$ cat src/rtl/lu_pkg.sv
// Shared definitions for the lu_pipe logic unit: op codes, op width and
// the output-stage state encoding.
package lu_pkg;

  localparam int LU_OP_W = 3;

  localparam logic [LU_OP_W-1:0] LU_AND   = 3'b000;
  localparam logic [LU_OP_W-1:0] LU_NAND  = 3'b001;
  localparam logic [LU_OP_W-1:0] LU_OR    = 3'b010;
  localparam logic [LU_OP_W-1:0] LU_NOR   = 3'b011;
  localparam logic [LU_OP_W-1:0] LU_XOR   = 3'b100;
  localparam logic [LU_OP_W-1:0] LU_XNOR  = 3'b101;
  localparam logic [LU_OP_W-1:0] LU_NOTA  = 3'b110;
  localparam logic [LU_OP_W-1:0] LU_PASSB = 3'b111;

  typedef enum logic {
    LU_EMPTY = 1'b0,
    LU_FULL  = 1'b1
  } lu_state_e;

endpackage

$ cat src/rtl/lu_core.sv
// Purely combinational bitwise function unit: result = f(op, op_a, b).
module lu_core
  import lu_pkg::*;
#(
  parameter int WIDTH = 8
) (
  input  logic [WIDTH-1:0]   op_a,
  input  logic [WIDTH-1:0]   b,
  input  logic [LU_OP_W-1:0] op,
  output logic [WIDTH-1:0]   result
);

  always_comb begin
    result = '0;
    case (op)
      LU_AND:   result = op_a & b;
      LU_NAND:  result = ~(op_a & b);
      LU_OR:    result = op_a | b;
      LU_NOR:   result = ~(op_a | b);
      LU_XOR:   result = op_a ^ b;
      LU_XNOR:  result = ~(op_a ^ b);
      LU_NOTA:  result = ~op_a;
      LU_PASSB: result = b;
      default:  result = '0;
    endcase
  end

endmodule

$ cat src/rtl/lu_pipe.sv
// Registered logic unit with valid/ready output stage, accumulator and
// transfer counter. Define LU_FLAGS_EN to add registered zero/parity flags.
module lu_pipe
  import lu_pkg::*;
#(
  parameter int WIDTH = 8,
  parameter int CNT_W = 8
) (
  input  logic               clk,
  input  logic               reset,
  input  logic               in_valid,
  output logic               in_ready,
  input  logic [WIDTH-1:0]   a,
  input  logic [WIDTH-1:0]   b,
  input  logic [LU_OP_W-1:0] op,
  input  logic               acc_sel,
  input  logic               acc_clr,
  output logic               out_valid,
  input  logic               out_ready,
  output logic [WIDTH-1:0]   s,
  output logic [WIDTH-1:0]   acc,
  output logic [CNT_W-1:0]   ops_done
`ifdef LU_FLAGS_EN
  ,
  output logic               zero,
  output logic               parity
`endif
);

  lu_state_e        state_p1, state_nxt;
  logic             accept;
  logic [WIDTH-1:0] op_a, result;
  logic [WIDTH-1:0] s_p1, acc_p1;
  logic [CNT_W-1:0] cnt_p1;

  // The only combinational output path is out_ready -> in_ready.
  assign in_ready = !out_valid || out_ready;
  assign accept   = in_valid && in_ready;

  // A clear on the same cycle as acc_sel forces operand A to zero.
  always_comb begin
    op_a = a;
    if (acc_sel) op_a = acc_clr ? '0 : acc_p1;
  end

  lu_core #(.WIDTH(WIDTH)) u_core (
    .op_a   (op_a),
    .b      (b),
    .op     (op),
    .result (result)
  );

  // ---- stage p1: output-stage state ----
  always_ff @(posedge clk) begin
    if (reset) state_p1 <= LU_EMPTY;
    else       state_p1 <= state_nxt;
  end

  always_comb begin
    state_nxt = state_p1;
    case (state_p1)
      LU_EMPTY: if (accept) state_nxt = LU_FULL;
      LU_FULL:  if (!accept && out_ready) state_nxt = LU_EMPTY;
      default:  state_nxt = LU_EMPTY;
    endcase
  end

  always_comb begin
    out_valid = (state_p1 == LU_FULL);
  end

  // ---- stage p1: result, accumulator and counter registers ----
  always_ff @(posedge clk) begin
    if (reset) begin
      s_p1   <= '0;
      acc_p1 <= '0;
      cnt_p1 <= '0;
    end else begin
      if (accept) begin
        s_p1   <= result;
        cnt_p1 <= cnt_p1 + CNT_W'(1);
      end
      if (accept)       acc_p1 <= result;
      else if (acc_clr) acc_p1 <= '0;
    end
  end

  assign s        = s_p1;
  assign acc      = acc_p1;
  assign ops_done = cnt_p1;

`ifdef LU_FLAGS_EN
  logic zero_p1, parity_p1;

  always_ff @(posedge clk) begin
    if (reset) begin
      zero_p1   <= 1'b0;
      parity_p1 <= 1'b0;
    end else if (accept) begin
      zero_p1   <= (result == '0);
      parity_p1 <= ^result;
    end
  end

  assign zero   = zero_p1;
  assign parity = parity_p1;
`endif

endmodule

$ cat config.mk
export PLATFORM = asap7
export DESIGN_NAME = lu_pipe
export DESIGN_NICKNAME = d
export VERILOG_FILES = /design/src/rtl/lu_pkg.sv /design/src/rtl/lu_core.sv /design/src/rtl/lu_pipe.sv
export SDC_FILE = /design/constraint.sdc
export NUM_CORES = 1
export LEC_CHECK = 0
export ABC_AREA = 0
export BUFFER_PORTS_ARGS = -buffer_cell BUFx2_ASAP7_75t_R
export CAP_MARGIN = 20
export CELL_PAD_IN_SITES_DETAIL_PLACEMENT = 1
export CELL_PAD_IN_SITES_GLOBAL_PLACEMENT = 1
export CORE_MARGIN = 1
export CORE_UTILIZATION = 46
export CORNER = TC
export DETAILED_ROUTE_END_ITERATION = 6
export GPL_TIMING_DRIVEN = 0
export PLACE_DENSITY = 0.95
export SYNTH_ARGS = -nofsm -noshare
export SYNTH_HDL_FRONTEND = slang
export SYNTH_SLANG_ARGS = --single-unit
$ cat constraint.sdc
# times in ps, capacitances in fF
create_clock -name clk -period 770 [get_ports clk]
set_input_delay 38.5 -clock clk [delete_from_list [all_inputs] [get_ports clk]]
set_output_delay 38.5 -clock clk [all_outputs]
set_load 2 [all_outputs]
Yosys cells after proc, flatten, opt, wreduce, memory -nomap -nowiden
Index checks and enable logic that the tools add are counted.
{"block": "totals", "reg_bits": 25, "in_bits": 25, "output_inout_bits": 26, "elab_cells": 33}
{"block": "op_classes", "addsub": 1, "n_eq_ne": 7, "mux": 7, "n_bitwise": 8, "n_reduce_logical": 6}
{"operator": "$pmux W8 S8", "n": 1}
{"operator": "$not A8 Y8", "n": 4}
{"operator": "$mux W8", "n": 3}
{"operator": "$eq A3 B3 Y1 const B", "n": 4}
{"operator": "$add A8 B1 Y8 const B", "n": 1}
{"operator": "$and A8 B8 Y8", "n": 1}
{"operator": "$or A8 B8 Y8", "n": 1}
{"operator": "$xor A8 B8 Y8", "n": 1}
{"operator": "$eq A3 B2 Y1 const B", "n": 2}
{"operator": "$eq A3 B1 Y1 const B", "n": 1}
{"operator": "$logic_not A3 Y1", "n": 1}
{"operator": "$logic_and A1 B1 Y1", "n": 2}
{"operator": "$logic_not A1 Y1", "n": 2}
{"operator": "$mux W1", "n": 2}
{"operator": "$pmux W1 S2", "n": 1}
{"operator": "$logic_or A1 B1 Y1", "n": 1}
{"operator": "$not A1 Y1", "n": 1}

Longest topological paths before layout
{"block": "logic_depth", "depth_word": 7, "ltp_mapped": 7, "ltp_nobuf": 6}

Hierarchy
From an unflattened synthesis, not the netlist that was laid out.
{"block": "unflattened", "hier_cells": 268, "area_unflattened_um2": 31.376}
{"mod": "lu_pipe", "instances": 1, "cells_per_inst": 146, "area_each_um2": 17.831, "seq_area_each_um2": 7.290}
{"mod": "lu_core", "instances": 1, "cells_per_inst": 122, "area_each_um2": 13.545, "seq_area_each_um2": 0.000}

Worst setup path before layout
No wires, ideal clock.
{"block": "synth_path", "path_kind": "register to register", "from": "register acc_p1[0], in the netlist acc[0]", "to": "register s_p1[0], in the netlist s[0]", "setup_time_ps": 21.6, "arrival_time_ps": 244.0, "t_required_ps": 748.4, "slack_ps": 504.4, "path_stages_with_launch": 7, "path_buffers": 0, "period_less_slack_ps": 265.6, "path_cell_list": "DFFHQNx1 -> INVx2 -> AND3x1 -> OA211x2 -> OR4x1 -> OR5x1 -> OAI21x1"}
{"block": "synth_between", "elab_chain_cells": 5, "elab_cells_between_ends": 10, "classes_between": "mux: 3; bitwise: 7"}
{"element": "start: declaration", "line_no": "lu_pipe.sv:33", "text": "logic [WIDTH-1:0] s_p1, acc_p1;"}
{"element": "start signal: assignment", "line_no": "lu_pipe.sv:83", "text": "if (accept) acc_p1 <= result;"}
{"element": "$mux W8 *"}
{"element": "$mux W8 *", "line_no": "lu_pipe.sv:43", "text": "if (acc_sel) op_a = acc_clr ? '0 : acc_p1;"}
{"element": "$xor A8 B8 Y8, or another cell as far along", "line_no": "lu_core.sv:20, lu_core.sv:21"}
{"element": "$not A8 Y8, on equally long branches", "line_no": "lu_core.sv:21, lu_core.sv:17, lu_core.sv:19"}
{"element": "$pmux W8 S8 *", "line_no": "lu_core.sv:15", "text": "case (op)"}
{"element": "end signal: assignment", "line_no": "lu_pipe.sv:80", "text": "s_p1 <= result;"}
{"element": "end: declaration", "line_no": "lu_pipe.sv:33"}
Mark *: on every way between the ends. The rest lies on a longest branch, timed or not.
A chain may end at the register's enable or synchronous reset.

Final worst setup path
{"block": "layout_path", "from": "register acc_p1[5], in the netlist acc[5]", "to": "register s_p1[5], in the netlist s[5]"}
Same word-level chain as after synthesis.

==> qor.csv <==
metric,value,unit
crit path DAT,320,ps
Place WS,474.6,ps
Main synth FF type,DFFHQNx1,
asr flop ratio synth,0,%
Sum Neg Setup Slack,0,ps
top-area cell type share of the netlist area,22.86,%
slowest CP cell,DFFHQNx1,
DR WL/cell,1.993,µm
final core utilization,56.69,%
clk_skew,6.939,ps
PnR Total Power,0.0001085,W
final wirelength,797,µm
final setup margin,490.5,ps
Yosys top cell by area,DFFHQNx1,
Slew Limit Headroom,74.40,%
Synth Register Bits,25,
1st-iter DRT viols,65,
IO Pins,51,
CTS clock-pin slew for the worst setup and hold paths,49,ps
CTS HTree Levels,1,
Required @ worst endpoint,810,ps
global route overflow,0,
final setup vio count,0,
number of CTS-inserted buffers,3,
Crit Path Max Fanout,7,
DIE HEIGHT,10.33,µm
Unique masters post-synth,29,
Clock Tree Root,BUFx2,
"Slew Viols, Final",0,
Initial Utilization,47.65,%
global placer's final weighted congestion,0.5518,
fmax,3578,MHz
Tot GR Track Use,8.968,%
top post-synthesis cells by area,"DFFHQNx1 23%, OAI21x1 9.9%, OR3x1 8.8%",
residual DRC count,0,
num rows,30,
area post-placement,37.21,µm²
syn_area_per_cell,0.1115,µm²
post-synthesis sequential area ratio,22.86,%
Syn Inst Count,286,
vias in the first global route,2732,
vias post-DR,2898,
DRT Pass-1 Iters,4,
Routed Antenna Nets,0,
"Clk Latency, worst-skew pair",53,ps
Max Root-Sink Buffers,2,
Final #Nets,366,
critical path type,register to register,
Final Hold Vio Count,0,
antenna cells,0,
dpl hpwl,618.5,µm
largest net degree at the start of global routing,16,
Mapped Nets,311,
drt via density,7.245,
CTS tree,built,
Hold Crit Class,primary input to register,
"count leader, synth",INVx1,
CP endpoint kind,register,
# resized after CTS,0,
Worst path max stage delay,68,ps
Commonest cells post-synth,"37 x INVx1, 32 x OR3x1, 27 x AND2x2, 27 x OAI21x1, 25 x DFFHQNx1",
chip width,10.33,µm
RSZ-0062 raised after global routing,false,
I/O Buffers,49,
peak supply drop,970.0,µV
crit path time final,279.5,ps
max_cap viols,0,
P per Cell Area,2859,nW/µm²
DIE AREA,106.6,µm²
Slew @ Worst Pin,81.93,ps
CP cell instances,INVx2 -> AND3x1 -> OA211x2 -> OR4x1 -> OR5x1 -> OAI21x1,
area of the mapped netlist,31.89,µm²
Core ar.,66.92,µm²
share of cells above drive strength 1,39.71,%
Syn-to-layout area delta,18.98,%
LEAKAGE,32.91,nW
outcome,finished clean,
startpoint class of the critical path,register,
first-pass GRT wire length,1.269,mm
clock sink count,25,
period utilisation layout,36.30,%
Final Cell Area,37.94,µm²
Synthesis Warnings,1,
[kinds of logic after synthesis]
logic type / Yosys count / synth area share, %
buffers and inverters: 59 / 10.38
xor gates and xnor gates: 4 / 2.058
DFF: 25 / 22.86
AOI/OAI and AO/OA: 71 / 26.20
and+or+nand+nor: 127 / 38.50
[metal layers]
layer | vias up | GRT usage (%) | share of wire [%] | routed length (µm)
M7 | - | 0 | 0 | 0
M6 | 0 | 0 | 0 | 0
M5 | 0 | 1.558 | 2.4 | 19
M4 | 22 | 2.507 | 8.0 | 64
M3 | 153 | 19.25 | 51 | 406
M2 | 1591 | 19.62 | 39 | 308
M1 | 1132 | - | - | -
[final timing paths]
kind / startpoint / end / slack (ps) / cells after the start
hold reg to reg: s[4] / s[4] / 51 / 1
setup reg to reg: acc[5] / s[5] / 491 / 6
hold / removal: acc_clr / acc[6] / 19 / 3
setup / recovery: acc[5] / s[5] / 491 / 6
[layout make-up]
type / instances / area, µm²
repair buffers: 50 / 3.645
well taps: 60 / 1.750
multi-input cells: 202 / 21.29
clock buffers: 4 / 0.6561
inverters: 44 / 2.041
flip-flops and latches: 25 / 7.290
plain buffers: 15 / 1.268
fillers: 558 / 28.99
[flip-flops by register name, summed over array words and instances (netlist names)]
| name | flops |
|---|---|
| out_valid | 1 |
| ops_done | 8 |
| acc | 8 |
| s | 8 |
[timing repair]
item,4_1_cts,5_1_grt
hold endpoints to repair,0,1
hold buffers,0,1
setup buffers,0,0
[critical path: cells and delay by family (launching register included)]
| family | cells | cell delay (ps) |
|---|---|---|
| DFF | 1 | 68 |
| and+or+nand+nor | 3 | 130 |
| AOI/OAI and AO/OA | 2 | 55 |
| buffers and inverters | 1 | 14 |
[cell usage in the layout, fill, tap and decap left out, types with 7 or more instances in the layout]
| master | netlist | routed |
|---|---|---|
| OA211x2 | 9 | 9 |
| OR3x1 | 32 | 32 |
| DFFHQNx1 | 25 | 25 |
| AND2x2 | 27 | 27 |
| OAI21x1 | 27 | 27 |
| OA21x2 | 13 | 13 |
| BUFx2 | 11 | 64 |
| OR4x1 | 16 | 16 |
| INVx1 | 37 | 37 |
| AO21x1 | 10 | 10 |
| AND5x1 | 7 | 7 |
| AND3x1 | 13 | 13 |
[metrics by stage]
stage                     hold slack, ps  cells
final                              19.41    400
after global routing               16.73    400
after CTS                          2.546    399
after detailed placement           52.38    395
after global placement             51.95    395
after floorplan                    43.63    286
[power by group]
group          switching [W]  internal (W)  total (W)
Sequential        0.00000194     0.0000416  0.0000435
Combinational      0.0000195     0.0000161  0.0000356
Clock              0.0000125     0.0000169  0.0000294
(Power assumes the default switching activity.)
